This run uses the IHP SG13G2 PDK with a modified .lib file. The gates' delay, capacitance and power values were changed, so the results differ from those of the original IHP SG13G2. The other PDK files (.lef, .gds, wire RC) are unchanged.

[config.mk]
export PLATFORM = ihp-sg13g2
export DESIGN_NAME = uart_transmitter
export DESIGN_NICKNAME = d
export VERILOG_FILES = /design/src/rtl/uart_transmitter.sv
export SDC_FILE = /design/constraint.sdc
export NUM_CORES = 1
export LEC_CHECK = 0
export BUFFER_PORTS_ARGS = -buffer_cell sg13g2_buf_2
export CORE_UTILIZATION = 57
export CTS_CLUSTER_DIAMETER = 200
export CTS_CLUSTER_SIZE = 6
export DETAILED_ROUTE_END_ITERATION = 16
export LIB_FILES = /design/modified/sg13g2_stdcell_typ_1p20V_25C.lib
export PLACE_DENSITY = 0.82
export SLEW_MARGIN = 20
export SYNTH_ARGS = -nofsm -noshare
export SYNTH_HDL_FRONTEND = slang
export SYNTH_SLANG_ARGS = --single-unit
[constraint.sdc]
create_clock -name clk -period 4.4 [get_ports clk]
set_input_delay 0.88 -clock clk [delete_from_list [all_inputs] [get_ports clk]]
set_output_delay 0.88 -clock clk [all_outputs]
set_load 0.005 [all_outputs]
[src/rtl/uart_transmitter.sv]
// UART transmitter: one byte per valid/ready handshake, sent as start, 8 data bits LSB first, parity, stop.
// The Tx output is registered and changes only on the accept edge or on a bit boundary.
module uart_transmitter #(
  parameter int BAUD_RATE  = 9600,
  parameter int CLOCK_FREQ = 50000000,
  parameter bit PARITY_ODD = 1'b0
) (
  input  logic        clk,
  input  logic        nRst,
  input  logic        enable,
  input  logic [7:0]  data_in,
  input  logic        data_valid,
  output logic        ready,
  output logic        Tx,
  output logic        tx_done,
  output logic        transmitting,
  output logic [3:0]  bits_sent,
  output logic [15:0] BAUD_counter
);

  localparam int          CLKS_PER_BIT = CLOCK_FREQ / BAUD_RATE;
  localparam logic [15:0] LAST_CNT     = 16'(CLKS_PER_BIT - 1);

  typedef enum logic [2:0] {IDLE, START, DATA, PARITY, STOP} state_t;

  state_t      state_q, state_d;
  logic [15:0] cnt_q, cnt_d;
  logic [8:0]  shreg_q, shreg_d;
  logic [3:0]  bits_q, bits_d;
  logic        tx_q, tx_d;
  logic        done_q, done_d;
  logic        wrap;

  assign wrap = (cnt_q == LAST_CNT);

  always_comb begin
    state_d = state_q;
    cnt_d   = cnt_q;
    shreg_d = shreg_q;
    bits_d  = bits_q;
    tx_d    = tx_q;
    done_d  = 1'b0;
    if (enable) begin
      if (state_q == IDLE) begin
        if (data_valid) begin
          shreg_d = {^data_in ^ PARITY_ODD, data_in};
          cnt_d   = '0;
          bits_d  = '0;
          tx_d    = 1'b0;
          state_d = START;
        end
      end else begin
        cnt_d = wrap ? 16'd0 : cnt_q + 16'd1;
        if (wrap) begin
          case (state_q)
            START: begin
              tx_d    = shreg_q[0];
              state_d = DATA;
            end
            // Next bit on the line is shreg_q[1]; after the 8th data bit that is the parity bit.
            DATA: begin
              shreg_d = {1'b0, shreg_q[8:1]};
              tx_d    = shreg_q[1];
              bits_d  = bits_q + 4'd1;
              if (bits_q == 4'd7) state_d = PARITY;
            end
            PARITY: begin
              bits_d  = 4'd9;
              tx_d    = 1'b1;
              state_d = STOP;
            end
            STOP: begin
              bits_d  = '0;
              done_d  = 1'b1;
              state_d = IDLE;
            end
            default: state_d = IDLE;
          endcase
        end
      end
    end
  end

  always_ff @(posedge clk) begin
    if (!nRst) begin
      state_q <= IDLE;
      cnt_q   <= '0;
      shreg_q <= '0;
      bits_q  <= '0;
      tx_q    <= 1'b1;
      done_q  <= 1'b0;
    end else begin
      state_q <= state_d;
      cnt_q   <= cnt_d;
      shreg_q <= shreg_d;
      bits_q  <= bits_d;
      tx_q    <= tx_d;
      done_q  <= done_d;
    end
  end

  assign ready        = (state_q == IDLE);
  assign transmitting = (state_q != IDLE);
  assign Tx           = tx_q;
  assign tx_done      = done_q;
  assign bits_sent    = bits_q;
  assign BAUD_counter = cnt_q;

endmodule
[ihp-sg13g2_excerpts/config.mk]
# Some lines of ihp-sg13g2/config.mk
# The design's config.mk overrides what is set with ?=.
export DONT_USE_CELLS += \
sg13g2_lgcp_1 \
sg13g2_sighold \
sg13g2_slgcp_1 \
sg13g2_dfrbp_2
export MIN_ROUTING_LAYER    ?= Metal2
export MAX_ROUTING_LAYER    ?= Metal5
[ihp-sg13g2_excerpts/tech.lef]
# Some lines of ihp-sg13g2/lef/sg13g2_tech.lef
LAYER Metal1
  TYPE ROUTING ;
  DIRECTION HORIZONTAL ;
  PITCH 0.42 ;
  WIDTH 0.16 ;
END Metal1
LAYER Metal2
  TYPE ROUTING ;
  DIRECTION VERTICAL ;
  PITCH 0.48 ;
  WIDTH 0.20 ;
END Metal2
LAYER Metal3
  TYPE ROUTING ;
  DIRECTION HORIZONTAL ;
  PITCH 0.42 ;
  WIDTH 0.20 ;
END Metal3
LAYER Metal4
  TYPE ROUTING ;
  DIRECTION VERTICAL ;
  PITCH 0.48 ;
  WIDTH 0.20 ;
END Metal4
LAYER Metal5
  TYPE ROUTING ;
  DIRECTION HORIZONTAL ;
  PITCH 0.42 ;
  WIDTH 0.20 ;
END Metal5
# Some lines of ihp-sg13g2/lef/sg13g2_stdcell.lef
SITE CoreSite
  CLASS CORE ;
  SIZE 0.48 BY 3.78 ;
END CoreSite
[ihp-sg13g2_excerpts/setRC.tcl]
# Some lines of ihp-sg13g2/setRC.tcl
# kohm/um and pF/um, for estimates until the routed wires are extracted.
set_layer_rc -layer Metal2 -resistance 2.53519E-03 -capacitance 1.69121E-04
set_layer_rc -layer Metal3 -resistance 1.54329E-03 -capacitance 1.82832E-04
set_layer_rc -layer Metal4 -resistance 6.31424E-04 -capacitance 1.66454E-04
set_layer_rc -layer Metal5 -resistance 6.84051E-04 -capacitance 8.57431E-05
set_wire_rc -signal -resistance 2.07259E-03 -capacitance 1.73072E-04
set_wire_rc -clock -resistance 2.48603E-03 -capacitance 1.44812E-04
[ihp-sg13g2_excerpts/modified/cells.lib]
/* Modified .lib (not the original IHP SG13G2 values) */
/* Excerpt of the modified library that the flow read. Cells: for some kinds of gate, the type with
   the most instances after synthesis of run 1. It also covers part of the worst setup path after
   synthesis of run 1. Delay tables are given for some arcs of that path, cut to the rows and
   columns near its slews and loads. The other tables are samples, cut to their first index points.
   Everything else is left out. */
/* /design/modified/sg13g2_stdcell_typ_1p20V_25C.lib (modified) */
library (sg13g2_stdcell_typ_1p20V_25C) {
  delay_model : table_lookup;
  capacitive_load_unit (1,pf);
  leakage_power_unit : "1pW";
  time_unit : "1ns";
  voltage_unit : "1V";
  input_threshold_pct_fall : 50;
  input_threshold_pct_rise : 50;
  nom_voltage : 1.2;
  output_threshold_pct_fall : 50;
  output_threshold_pct_rise : 50;
  slew_lower_threshold_pct_fall : 20;
  slew_lower_threshold_pct_rise : 20;
  slew_upper_threshold_pct_fall : 80;
  slew_upper_threshold_pct_rise : 80;
  power_lut_template (POWER_7x7ds1) {
    variable_1 : input_transition_time;
    variable_2 : total_output_net_capacitance;
  }
  lu_table_template (TIMING_DELAY_7x7ds1) {
    variable_1 : input_net_transition;
    variable_2 : total_output_net_capacitance;
  }
  power_lut_template (passive_POWER_7x1ds1) {
    variable_1 : input_transition_time;
  }
  cell (sg13g2_a21oi_1) {
    area : 9.072;
    cell_leakage_power : 93.8711;
    pin (Y) {
      direction : "output";
      function : "!((A1*A2)+B1)";
    }
    pin (A1) {
      direction : "input";
      capacitance : 0.00265225;
    }
    pin (A2) {
      direction : "input";
      capacitance : 0.00268355;
    }
    pin (B1) {
      direction : "input";
      capacitance : 0.0025329;
    }
  }
  cell (sg13g2_a21oi_2) {
    area : 14.5152;
    pin (Y) {
      direction : "output";
      function : "!((A1*A2)+B1)";
      timing () {
        related_pin : "A2";
        timing_sense : negative_unate;
        timing_type : combinational;
        cell_rise (TIMING_DELAY_7x7ds1) {
          index_1 ("0.0186, 0.0966");
          index_2 ("0.001, 0.0468");
          values ( \
            "0.0968913, 0.352874", \
            "0.149242, 0.415826" \
          );
        }
      }
    }
    pin (A1) {
      direction : "input";
      capacitance : 0.00511548;
    }
    pin (A2) {
      direction : "input";
      capacitance : 0.00535065;
    }
    pin (B1) {
      direction : "input";
      capacitance : 0.0049633;
    }
  }
  cell (sg13g2_and2_1) {
    area : 9.072;
    cell_leakage_power : 200.911;
    pin (X) {
      direction : "output";
      function : "(A*B)";
      timing () {
        related_pin : "A";
        timing_sense : positive_unate;
        timing_type : combinational;
        cell_rise (TIMING_DELAY_7x7ds1) {
          index_1 ("0.0186, 0.0966");
          index_2 ("0.001, 0.0234");
          values ( \
            "0.120661, 0.245849", \
            "0.179247, 0.306206" \
          );
        }
      }
    }
    pin (A) {
      direction : "input";
      capacitance : 0.00239001;
    }
    pin (B) {
      direction : "input";
      capacitance : 0.00238395;
    }
  }
  cell (sg13g2_buf_1) {
    area : 7.2576;
    cell_leakage_power : 161.063;
    pin (X) {
      direction : "output";
      function : "A";
    }
    pin (A) {
      direction : "input";
      capacitance : 0.00221812;
    }
  }
  cell (sg13g2_buf_4) {
    area : 14.5152;
    pin (X) {
      direction : "output";
      function : "A";
      timing () {
        related_pin : "A";
        timing_sense : positive_unate;
        timing_type : combinational;
        cell_fall (TIMING_DELAY_7x7ds1) {
          index_1 ("0.0186, 0.0966");
          index_2 ("0.001, 0.0936");
          values ( \
            "0.0861735, 0.174771", \
            "0.137786, 0.227776" \
          );
        }
      }
    }
    pin (A) {
      direction : "input";
      capacitance : 0.00362811;
    }
  }
  cell (sg13g2_dfrbpq_1) {
    area : 48.9888;
    cell_leakage_power : 617.724;
    pin (Q) {
      direction : "output";
      function : "IQ";
      timing () {
        related_pin : "CLK";
        timing_sense : non_unate;
        timing_type : rising_edge;
        cell_rise (TIMING_DELAY_7x7ds1) {
          index_1 ("0.0186, 0.0966");
          index_2 ("0.001, 0.0234");
          values ( \
            "0.168817, 0.23928", \
            "0.209394, 0.280478" \
          );
        }
      }
    }
    pin (CLK) {
      direction : "input";
      capacitance : 0.00307434;
      internal_power () {
        rise_power (passive_POWER_7x1ds1) {
          index_1 ("0.0186, 0.0966, 0.174");
          values ( \
            "0.0119305, 0.0115133, 0.0115419" \
          );
        }
      }
    }
    pin (D) {
      direction : "input";
      capacitance : 0.00157578;
    }
    pin (RESET_B) {
      direction : "input";
      capacitance : 0.00564619;
    }
    ff (IQ,IQN) {
      clear : "RESET_B'";
      clocked_on : "CLK";
      next_state : "D";
    }
  }
  cell (sg13g2_inv_1) {
    area : 5.4432;
    cell_leakage_power : 87.5744;
    pin (Y) {
      direction : "output";
      function : "!(A)";
      timing () {
        related_pin : "A";
        timing_sense : negative_unate;
        timing_type : combinational;
        cell_rise (TIMING_DELAY_7x7ds1) {
          index_1 ("0.0186, 0.0966");
          index_2 ("0.001, 0.0234");
          values ( \
            "0.0228268, 0.0942356", \
            "0.0442151, 0.141391" \
          );
        }
      }
    }
    pin (A) {
      direction : "input";
      capacitance : 0.00324022;
    }
  }
  cell (sg13g2_mux2_1) {
    area : 18.144;
    cell_leakage_power : 347.338;
    pin (X) {
      direction : "output";
      function : "(!S*A0)+(S*A1)";
      timing () {
        related_pin : "A0";
        timing_sense : positive_unate;
        timing_type : combinational;
        cell_rise (TIMING_DELAY_7x7ds1) {
          index_1 ("0.0186, 0.0966, 0.174");
          index_2 ("0.001, 0.0234, 0.039");
          values ( \
            "0.139972, 0.265091, 0.343737", \
            "0.202892, 0.328601, 0.407417", \
            "0.245709, 0.373, 0.45207" \
          );
        }
      }
    }
    pin (A0) {
      direction : "input";
      capacitance : 0.00308641;
    }
    pin (A1) {
      direction : "input";
      capacitance : 0.00320192;
    }
    pin (S) {
      direction : "input";
      capacitance : 0.00560584;
    }
  }
  cell (sg13g2_nand2b_1) {
    area : 9.072;
    pin (Y) {
      direction : "output";
      function : "!(!A_N*B)";
      timing () {
        related_pin : "A_N";
        timing_sense : positive_unate;
        timing_type : combinational;
        cell_fall (TIMING_DELAY_7x7ds1) {
          index_1 ("0.0186, 0.0966");
          index_2 ("0.001, 0.0234, 0.039");
          values ( \
            "0.0776864, 0.196771, 0.276229", \
            "0.117624, 0.237444, 0.317093" \
          );
        }
      }
    }
    pin (A_N) {
      direction : "input";
      capacitance : 0.00181617;
    }
    pin (B) {
      direction : "input";
      capacitance : 0.00245055;
    }
  }
  cell (sg13g2_nand3_1) {
    area : 9.072;
    cell_leakage_power : 74.1071;
    pin (Y) {
      direction : "output";
      function : "!(A*B*C)";
    }
    pin (A) {
      direction : "input";
      capacitance : 0.00233261;
    }
    pin (B) {
      direction : "input";
      capacitance : 0.00243769;
    }
    pin (C) {
      direction : "input";
      capacitance : 0.00241313;
    }
  }
  cell (sg13g2_nor2_1) {
    area : 7.2576;
    cell_leakage_power : 111.117;
    pin (Y) {
      direction : "output";
      function : "!(A+B)";
      internal_power () {
        related_pin : "B";
        rise_power (POWER_7x7ds1) {
          index_1 ("0.0186, 0.0966");
          index_2 ("0.001, 0.0234, 0.039");
          values ( \
            "0.00193233, 0.00229375, 0.00229592", \
            "0.00186016, 0.00207464, 0.00210536" \
          );
        }
      }
    }
    pin (A) {
      direction : "input";
      capacitance : 0.00328393;
    }
    pin (B) {
      direction : "input";
      capacitance : 0.00315258;
    }
  }
  cell (sg13g2_nor4_1) {
    area : 10.8864;
    pin (Y) {
      direction : "output";
      function : "!(A+B+C+D)";
      timing () {
        related_pin : "D";
        timing_sense : negative_unate;
        timing_type : combinational;
        cell_fall (TIMING_DELAY_7x7ds1) {
          index_1 ("0.0186, 0.0966");
          index_2 ("0.001, 0.0234");
          values ( \
            "0.0285076, 0.0859421", \
            "0.0572799, 0.138357" \
          );
        }
      }
    }
    pin (A) {
      direction : "input";
      capacitance : 0.00322569;
    }
    pin (B) {
      direction : "input";
      capacitance : 0.00324324;
    }
    pin (C) {
      direction : "input";
      capacitance : 0.00321012;
    }
    pin (D) {
      direction : "input";
      capacitance : 0.0030592;
    }
  }
  cell (sg13g2_o21ai_1) {
    area : 9.072;
    cell_leakage_power : 148.169;
    pin (Y) {
      direction : "output";
      function : "!((A1+A2)*B1)";
      timing () {
        related_pin : "A1";
        timing_sense : negative_unate;
        timing_type : combinational;
        cell_rise (TIMING_DELAY_7x7ds1) {
          index_1 ("0.0186, 0.0966");
          index_2 ("0.001, 0.0234, 0.039");
          values ( \
            "0.0855571, 0.286243, 0.42366", \
            "0.122046, 0.327721, 0.4655" \
          );
        }
      }
      internal_power () {
        related_pin : "B1";
        rise_power (POWER_7x7ds1) {
          index_1 ("0.0186, 0.0966");
          index_2 ("0.001, 0.0234, 0.039");
          values ( \
            "0.00189875, 0.00247455, 0.002466", \
            "0.0017268, 0.00220992, 0.00225361" \
          );
        }
      }
    }
    pin (A1) {
      direction : "input";
      capacitance : 0.00387728;
    }
    pin (A2) {
      direction : "input";
      capacitance : 0.00384169;
    }
    pin (B1) {
      direction : "input";
      capacitance : 0.00369107;
    }
  }
  cell (sg13g2_or2_1) {
    area : 9.072;
    cell_leakage_power : 96.5118;
    pin (X) {
      direction : "output";
      function : "(A+B)";
    }
    pin (A) {
      direction : "input";
      capacitance : 0.00286375;
    }
    pin (B) {
      direction : "input";
      capacitance : 0.00266466;
    }
  }
  cell (sg13g2_or4_2) {
    area : 16.3296;
    pin (X) {
      direction : "output";
      function : "(A+B+C+D)";
      timing () {
        related_pin : "B";
        timing_sense : positive_unate;
        timing_type : combinational;
        cell_fall (TIMING_DELAY_7x7ds1) {
          index_1 ("0.0966, 0.174");
          index_2 ("0.001, 0.0468");
          values ( \
            "0.34443, 0.487719", \
            "0.372874, 0.516565" \
          );
        }
      }
    }
    pin (A) {
      direction : "input";
      capacitance : 0.00297879;
    }
    pin (B) {
      direction : "input";
      capacitance : 0.00289435;
    }
    pin (C) {
      direction : "input";
      capacitance : 0.00285766;
    }
    pin (D) {
      direction : "input";
      capacitance : 0.00275855;
    }
  }
  cell (sg13g2_tiehi) {
    area : 7.2576;
    cell_leakage_power : 67.9373;
    pin (L_HI) {
      direction : "output";
      function : "1";
    }
  }
  cell (sg13g2_xnor2_1) {
    area : 14.5152;
    cell_leakage_power : 188.924;
    pin (Y) {
      direction : "output";
      function : "!(A^B)";
      timing () {
        related_pin : "A";
        timing_sense : non_unate;
        timing_type : combinational;
        cell_rise (TIMING_DELAY_7x7ds1) {
          index_1 ("0.0186, 0.0966");
          index_2 ("0.001, 0.0234");
          values ( \
            "0.0968251, 0.331819", \
            "0.145849, 0.389078" \
          );
        }
      }
    }
    pin (A) {
      direction : "input";
      capacitance : 0.00522826;
    }
    pin (B) {
      direction : "input";
      capacitance : 0.00473213;
    }
  }
}
Results with the modified .lib:
Cells and area after synthesis of run 1, for the excerpt's cell types
- instances and area (library cell ; number ; total area (um^2)):
    dfrbpq_1 ; 34 ; 1665.6
    nor2_1 ; 34 ; 246.8
    o21ai_1 ; 20 ; 181.4
    a21oi_1 ; 19 ; 172.4
    inv_1 ; 16 ; 87.1
    xnor2_1 ; 12 ; 174.2
    nand3_1 ; 12 ; 108.9
    a21oi_2 ; 8 ; 116.1
    and2_1 ; 5 ; 45.4
    or2_1 ; 5 ; 45.4
    nand2b_1 ; 4 ; 36.3
    buf_1 ; 4 ; 29.0
    mux2_1 ; 3 ; 54.4
    buf_4 ; 3 ; 43.5
    nor4_1 ; 2 ; 21.8
    or4_2 ; 1 ; 16.3
    tiehi ; 1 ; 7.3
    other types (15) ; 47 ; 538.8
    all cells ; 230 ; 3590.6

Cell delays on the worst setup path before layout of run 1
OpenSTA, ideal clock, no wires.
- kind: input-to-reg
- input arrival: 0.8800 ns
- arc by arc (library cell ; arc ; edges ; input slew (ns) ; fanout ; load (pF) ; cell delay (ns)):
    nor4_1 ; D->Y ; rise->fall ; 0.0000 ; 3 ; 0.0081 ; 0.0380
    nand2b_1 ; A_N->Y ; fall->fall ; 0.0596 ; 4 ; 0.0123 ; 0.1592
    or4_2 ; B->X ; fall->fall ; 0.1048 ; 6 ; 0.0160 ; 0.3943
    a21o_1 ; A2->X ; fall->fall ; 0.1016 ; 1 ; 0.0035 ; 0.2668
    buf_4 ; A->X ; fall->fall ; 0.0563 ; 8 ; 0.0346 ; 0.1436
    buf_8 ; A->X ; fall->fall ; 0.0578 ; 10 ; 0.0482 ; 0.1359
    a21oi_2 ; A2->Y ; fall->rise ; 0.0477 ; 1 ; 0.0016 ; 0.1196
- arrival time: 2.1373 ns
- data required time: 4.2522 ns
- slack: 2.1148 ns

Results with the modified .lib:
==> metrics.md, run 1 <==
| Metric | Value |
|---|---|
| Status | completed |
| Clk_skew | 8.90 ps |
| Average vias per placed instance | 5.38 |
| Worst Path Arrival | 2900 ps |
| Setup crit end kind | flip-flop |
| TNS Setup | 0 ps |
| Die Area | 13100 sq um |
| Tap cells | 0 |
| Largest net degree at the start of global routing | 9 |
| Slew @ Worst Pin | 554 ps |
| N_diodes | 0 |
| Switch share | 16.7% |
| Clock buffer depth | 2 |
| Starting Density | 60.3% |
| Share of cells above drive strength 1 | 17.9% |
| Peak supply drop | 0.00149 V |
| Critical path's top delay family | buffers and inverters |
| Height of the die | 114 microns |
| Slowest stage delay, CP | 340 ps |
| Fmax | 0.366 GHz |
| Inserted Clock Buffers | 9 |
| Via Count | 1677 |
| Clock sinks | 34 |
| CTS tree | built |
| CP Buf/Inv Count | 3 |
| Internal power | 552 uW |
| Leakage | 0.147 uW |
| Row count | 20 |
| DRC violations left | 0 |
| PortBufs | 35 |
| Yosys reg bits | 34 |
| Data required, critical path | 4570 ps |
| H-Tree Depth | 3 |
| Slew HR | 77.9% |
| Dpl hpwl | 4.81 mm |
| Initial antenna violation count | 0 |
| Die Width | 114 microns |
| Post-DP Area | 4100 sq um |
| Resize count post-CTS | 0 |
| Hold violation count in the final report | 0 |
| First-pass GRT wire length | 9.72 mm |
| WS Path Type | in2reg |
| Top-level port count | 36 |
| Hold_buf cts | 0 |
| Avg Cell Area, Syn | 15.6 sq um |
| Most frequent CP cell | buf_1 |
| Routed Antenna Nets | 0 |
| Synth Instances | 230 |
| Post-route minimum period | 2740 ps |
| Max-fanout violation count | 0 |
| Congestion Overflow GR | 0 |
| CP max FO | 8 |
| Post-synthesis sequential area ratio | 46.4% |
| Clock share of power | 23.4% |
| Final period util | 62.2% |
| Root Buffer Master | buf_4 |
| Core Box Area | 5950 sq um |
| Netlist cell types | 32 |
| Wirelength, routed | 6.07 mm |
| Drt first-iter violations | 108 |
| Final Instance Area | 4260 sq um |
| Clock Latency Late Sink | 320 ps |
| Post-CTS Setup Bufs | 0 |
| Hold Path Class | reg2reg |
| RSZ-0062 raised after global routing | no |
| Cell Pwr Density | 155 nW/um^2 |
| Initial DRT Pass Iterations | 4 |
| Cell Chain, Critical Path | buf_2 -> nor4_1 -> nand2b_1 -> or4_2 -> a21o_1 -> buf_1 -> buf_1 -> o21ai_1 -> a21oi_2 |
| FILL cells | 297 |
| CTS clk-pin slew, worst paths | 60 ps |
| Startpoint types | primary input |
| Sequential power share | 69.6% |
| Vias in the first global route | 1653 |
| Net switching power | 110 uW |
| Synth Flop Type | dfrbpq_1 |
| Fin nets | 320 |
| Area Overhead vs Synth | 18.7% |
| Max cap viols | 0 |
| Logic gate share of total power | 7.0% |
| DR WL/cell | 19.4 microns |
| Worst path slowest cell | buf_1 |
| Max-slew violation count | 0 |
| GP Congestion | 0.484 |
| Cell Area, Synth | 3590 sq um |
| Tot GR Track Use | 6.74% |
| Ys Warns | 1 |
| Final Setup Violations | 0 |
registers in the layout, summed over array words and instances, names as in the netlist:
name and flops:
bits_sent 4, state_q 3, tx_done 1, shreg_q 9
BAUD_counter 16, Tx 1
metrics by stage:
stage	cells	hold WS, ps	util (%)	power [uW]	worst slack (ps)
final	312	355	71.6	662	1660
after global routing	312	382	71.6	684	1470
after CTS	312	351	71.6	664	1700
after detailed placement	297	334	68.9	514	1370
after global placement	297	322	68.9	513	1460
after floorplan	263	310	-	503	2110
worst register-to-register path, stage delays in order, from the launching register on:
cell	delay, ps
dfrbpq_1	220
buf_1	240
nor4_1	150
nand2b_1	210
or4_2	430
a21o_1	340
buf_1	250
buf_1	290
o21ai_1	220
a21oi_2	100
layer usage:
layer   part of all wire (%)  wire [microns]  global-route usage (%)
Metal2                    58            3520                    18.2
Metal3                    40            2400                    9.77
Metal5                     0               0                       0
Metal4                   2.4             144                  0.0368
power groups by stage:
stage	clock, uW	combinational (uW)	sequential (uW)
2_1_floorplan	0	35.0	468
3_3_place_gp	0	44.3	468
3_5_place_dp	0	45.4	469
4_1_cts	158	45.7	461
5_1_grt	171	52.0	461
6_report	155	46.1	461
placed cells by master (no fill, tap or decap), drive strengths merged:
cell    count
buf        53
dfrbpq     34
tiehi      34
nor2       34
a21oi      27
inv        22
o21ai      20
nand3      12
xnor2      12
nand2      10
nor2b       7
xor2        7
and2        6
or2         5
nand2b      4
nor4        4
nor3        3
a22oi       3
and3        3
mux2        3
or4         3
a21o        2
and4        2
nand4       1
or3         1
worst paths after layout:
| path | startpoint | endpoint | slack [ps] | depth (start not counted) |
|---|---|---|---|---|
| worst max-delay path | data_valid | shreg_q[7] | 1660 | 9 |
| worst max register to register | state_q[2] | shreg_q[7] | 1790 | 9 |
| worst min register to register | shreg_q[8] | shreg_q[8] | 350 | 2 |
| worst min-delay path | shreg_q[8] | shreg_q[8] | 350 | 2 |
cell families after synthesis:
| group | synth area share, % |
|---|---|
| other | 0.202 |
| xor gates and xnor gates | 7.68 |
| AOI/OAI and AO/OA | 14.7 |
| buffers and inverters | 5.61 |
| DFF | 46.4 |
| and+or+nand+nor | 23.9 |
| muxes | 1.52 |
final cells by class:
type                       count  area [sq um]  share of cell area [%]
multi-input combinational    169          1720                    40.3
sequential                    34          1670                    39.1
timing repair buffer          44           383                    8.98
tie                           34           247                    5.79
clock buffer                   9           131                    3.07
inverter                      16          87.1                    2.04
clock inverter                 6          32.7                   0.766
synthesized netlist by cell type (3+ instances only):
| cell type | count | area share [%] |
|---|---|---|
| a21oi_1 | 19 | 4.8 |
| a21oi_2 | 8 | 3.2 |
| a22oi_1 | 3 | 0.91 |
| and2_1 | 5 | 1.3 |
| and3_1 | 3 | 1.1 |
| buf_1 | 4 | 0.81 |
| buf_4 | 3 | 1.2 |
| dfrbpq_1 | 34 | 46 |
| inv_1 | 16 | 2.4 |
| mux2_1 | 3 | 1.5 |
| nand2_1 | 10 | 2.0 |
| nand2b_1 | 4 | 1.0 |
| nand3_1 | 12 | 3.0 |
| nor2_1 | 34 | 6.9 |
| nor2b_1 | 7 | 1.8 |
| nor3_1 | 3 | 0.76 |
| o21ai_1 | 20 | 5.1 |
| or2_1 | 5 | 1.3 |
| xnor2_1 | 12 | 4.9 |
| xor2_1 | 7 | 2.8 |
(Power assumes the default switching activity.)
==> inputs of run 2 (changes only) <==
==> constraint.sdc (replaced) <==
create_clock -name clk -period 2.8 [get_ports clk]
set_input_delay 0.56 -clock clk [delete_from_list [all_inputs] [get_ports clk]]
set_output_delay 0.56 -clock clk [all_outputs]
set_load 0.005 [all_outputs]
Results with the modified .lib:
==> metrics.md, run 2 (same netlist as run 1, synthesis figures left out) <==
| Metric | Value |
|---|---|
| Status | completed |
| N_diodes | 0 (unchanged) |
| Dpl hpwl | 4.83 mm (+0.34%) |
| RSZ-0062 raised after global routing | no |
| Tot GR Track Use | 6.98% (+0.24 points) |
| Via Count | 1663 (-0.83%) |
| Average vias per placed instance | 5.33 (-0.83%) |
| Largest net degree at the start of global routing | 9 (unchanged) |
| Height of the die | 114 microns (unchanged) |
| Startpoint types | flip-flop |
| Clock Latency Late Sink | 330 ps (about the same) |
| Routed Antenna Nets | 0 (unchanged) |
| Core Box Area | 5950 sq um (unchanged) |
| Multi-input gate area | 1720 sq um (unchanged) |
| Max-fanout violation count | 0 (unchanged) |
| FILL cells | 314 (+5.7%) |
| Max-slew violation count | 0 (unchanged) |
| Reg2reg start | BAUD_counter[0] |
| Commonest non-fill, non-tap cell in the layout | buf_2 |
| PortBufs | 35 (unchanged) |
| Total power | 1040 uW (+57%) |
| CP max FO | 8 (unchanged) |
| Worst hold path depth | 2 (unchanged) |
| Hold violation count in the final report | 0 (unchanged) |
| Congestion Overflow GR | 0 (unchanged) |
| Max cap viols | 0 (unchanged) |
| Vias in the first global route | 1684 (+1.9%) |
| Row count | 20 (unchanged) |
| Area Overhead vs Synth | 18.7% (unchanged) |
| Clock buffer depth | 2 (unchanged) |
| Drt first-iter violations | 123 (+14%) |
| Fmax | 0.429 GHz |
| Starting Density | 60.3% (unchanged) |
| Setup crit end kind | flip-flop |
| Most frequent cells in the layout | buf_2, dfrbpq_1, tiehi, nor2_1, inv_1 |
| Die Area | 13100 sq um (unchanged) |
| Worst hold start | shreg_q[8] |
| First-pass GRT wire length | 9.97 mm (+2.6%) |
| Worst Path Arrival | 2500 ps (-400 ps) |
| Clk_skew | 6.18 ps (-2.72 ps) |
| Slew @ Worst Pin | 561 ps (+6.95 ps) |
| Wirelength, routed | 6.16 mm (+1.5%) |
| GP Congestion | 0.484 (about the same) |
| Max reg flops | 16 (unchanged) |
| H-Tree Depth | 3 (unchanged) |
| Root Buffer Master | buf_4 |
| Resize count post-CTS | 0 (unchanged) |
| Fin nets | 320 (unchanged) |
| Die Width | 114 microns (unchanged) |
| Hold Path Class | reg2reg |
| Reg2Reg Depth | 7 (-2) |
| Cell Pwr Density | 244 nW/um^2 (+57%) |
| Final Non-Filler Cells | 312 (unchanged) |
| Final Setup Violations | 0 (unchanged) |
| DR WL/cell | 19.7 microns (+1.5%) |
| Final period util | 83.2% |
| Dpl cells | 297 (unchanged) |
| Crit path capture | shreg_q[7] |
| CTS clk-pin slew, worst paths | 60 ps (about the same) |
| Initial DRT Pass Iterations | 4 (unchanged) |
| DRC violations left | 0 (unchanged) |
| Leakage | 0.142 uW (-3.8%) |
| Initial antenna violation count | 0 (unchanged) |
| Top-level port count | 36 (unchanged) |
| Clock sinks | 34 (unchanged) |
| Post-CTS Setup Bufs | 0 (unchanged) |
| Share of cells above drive strength 1 | 17.9% (unchanged) |
| Peak supply drop | 0.00251 V (+69%) |
| CP Launch Point | BAUD_counter[0] |
| FF/Latch Area | 1670 sq um (unchanged) |
| RR Endpoint | shreg_q[7] |
| Data required, critical path | 2970 ps (-1600 ps) |
| CTS tree | built |
| Hold_buf cts | 0 (unchanged) |
| WS Path Type | reg2reg |
| TNS Setup | 0 ps (unchanged) |
| Inserted Clock Buffers | 9 (unchanged) |
| Slew HR | 77.6% (-0.28 points) |
| Post-route minimum period | 2330 ps |
| Tap cells | 0 (unchanged) |
| Worst R2R Setup Slack | 470 ps (-1320 ps) |
-- run 2: cell counts in the layout (fill, tap and decap cells not counted) --
Identical to the previous run, type by type.
-- run 2: stage by stage --
| stage | worst slack, ps | cell area [sq um] | util [%] | hold WS [ps] |
|---|---|---|---|---|
| 3_3_place_gp | 397 | 4100 | 68.9 | 338 |
| 2_1_floorplan | 835 | 3830 | - | 310 |
| 5_1_grt | 298 | 4260 | 71.6 | 370 |
| 3_5_place_dp | 330 | 4100 | 68.9 | 340 |
| 6_report | 470 | 4260 | 71.6 | 355 |
| 4_1_cts | 486 | 4260 | 71.6 | 359 |
-- run 2: where the power goes --
part	total (uW)	internal [uW]	switching (uW)
Combinational	73.0	27.2	45.7
Sequential	724	721	3.69
Clock	241	119	122
-- run 2: final cells by class --
class                      count  area share [%]
timing repair buffer          44            8.98
sequential                    34            39.1
tie                           34            5.79
inverter                      16            2.04
multi-input combinational    169            40.3
clock inverter                 6           0.766
clock buffer                   9            3.07
-- run 2: worst min path at each step --
stage | endpoint | slack (ps)
finish | shreg_q[8] | 350
global route | shreg_q[8] | 370
global placement | shreg_q[8] | 340
detailed placement | shreg_q[8] | 340
CTS | shreg_q[8] | 360
floorplan | shreg_q[8] | 310
-- run 2: per-layer routing --
| layer | track usage (%) | routed length, microns | share of wire [%] | vias to the layer above |
|---|---|---|---|---|
| Metal1 | - | - | - | 922 |
| Metal2 | 18.6 | 3590 | 58 | 722 |
| Metal3 | 10.3 | 2480 | 40 | 19 |
| Metal4 | 0 | 87 | 1.4 | 0 |
| Metal5 | 0 | 0 | 0 | - |
-- run 2: worst max-delay path: stages (launching register included) --
cell and delay [ps]:
dfrbpq_1 250, nand3_1 270, or2_1 260, or4_2 410, a21o_1 380, buf_1 290, o21ai_1 220, a21oi_2 100
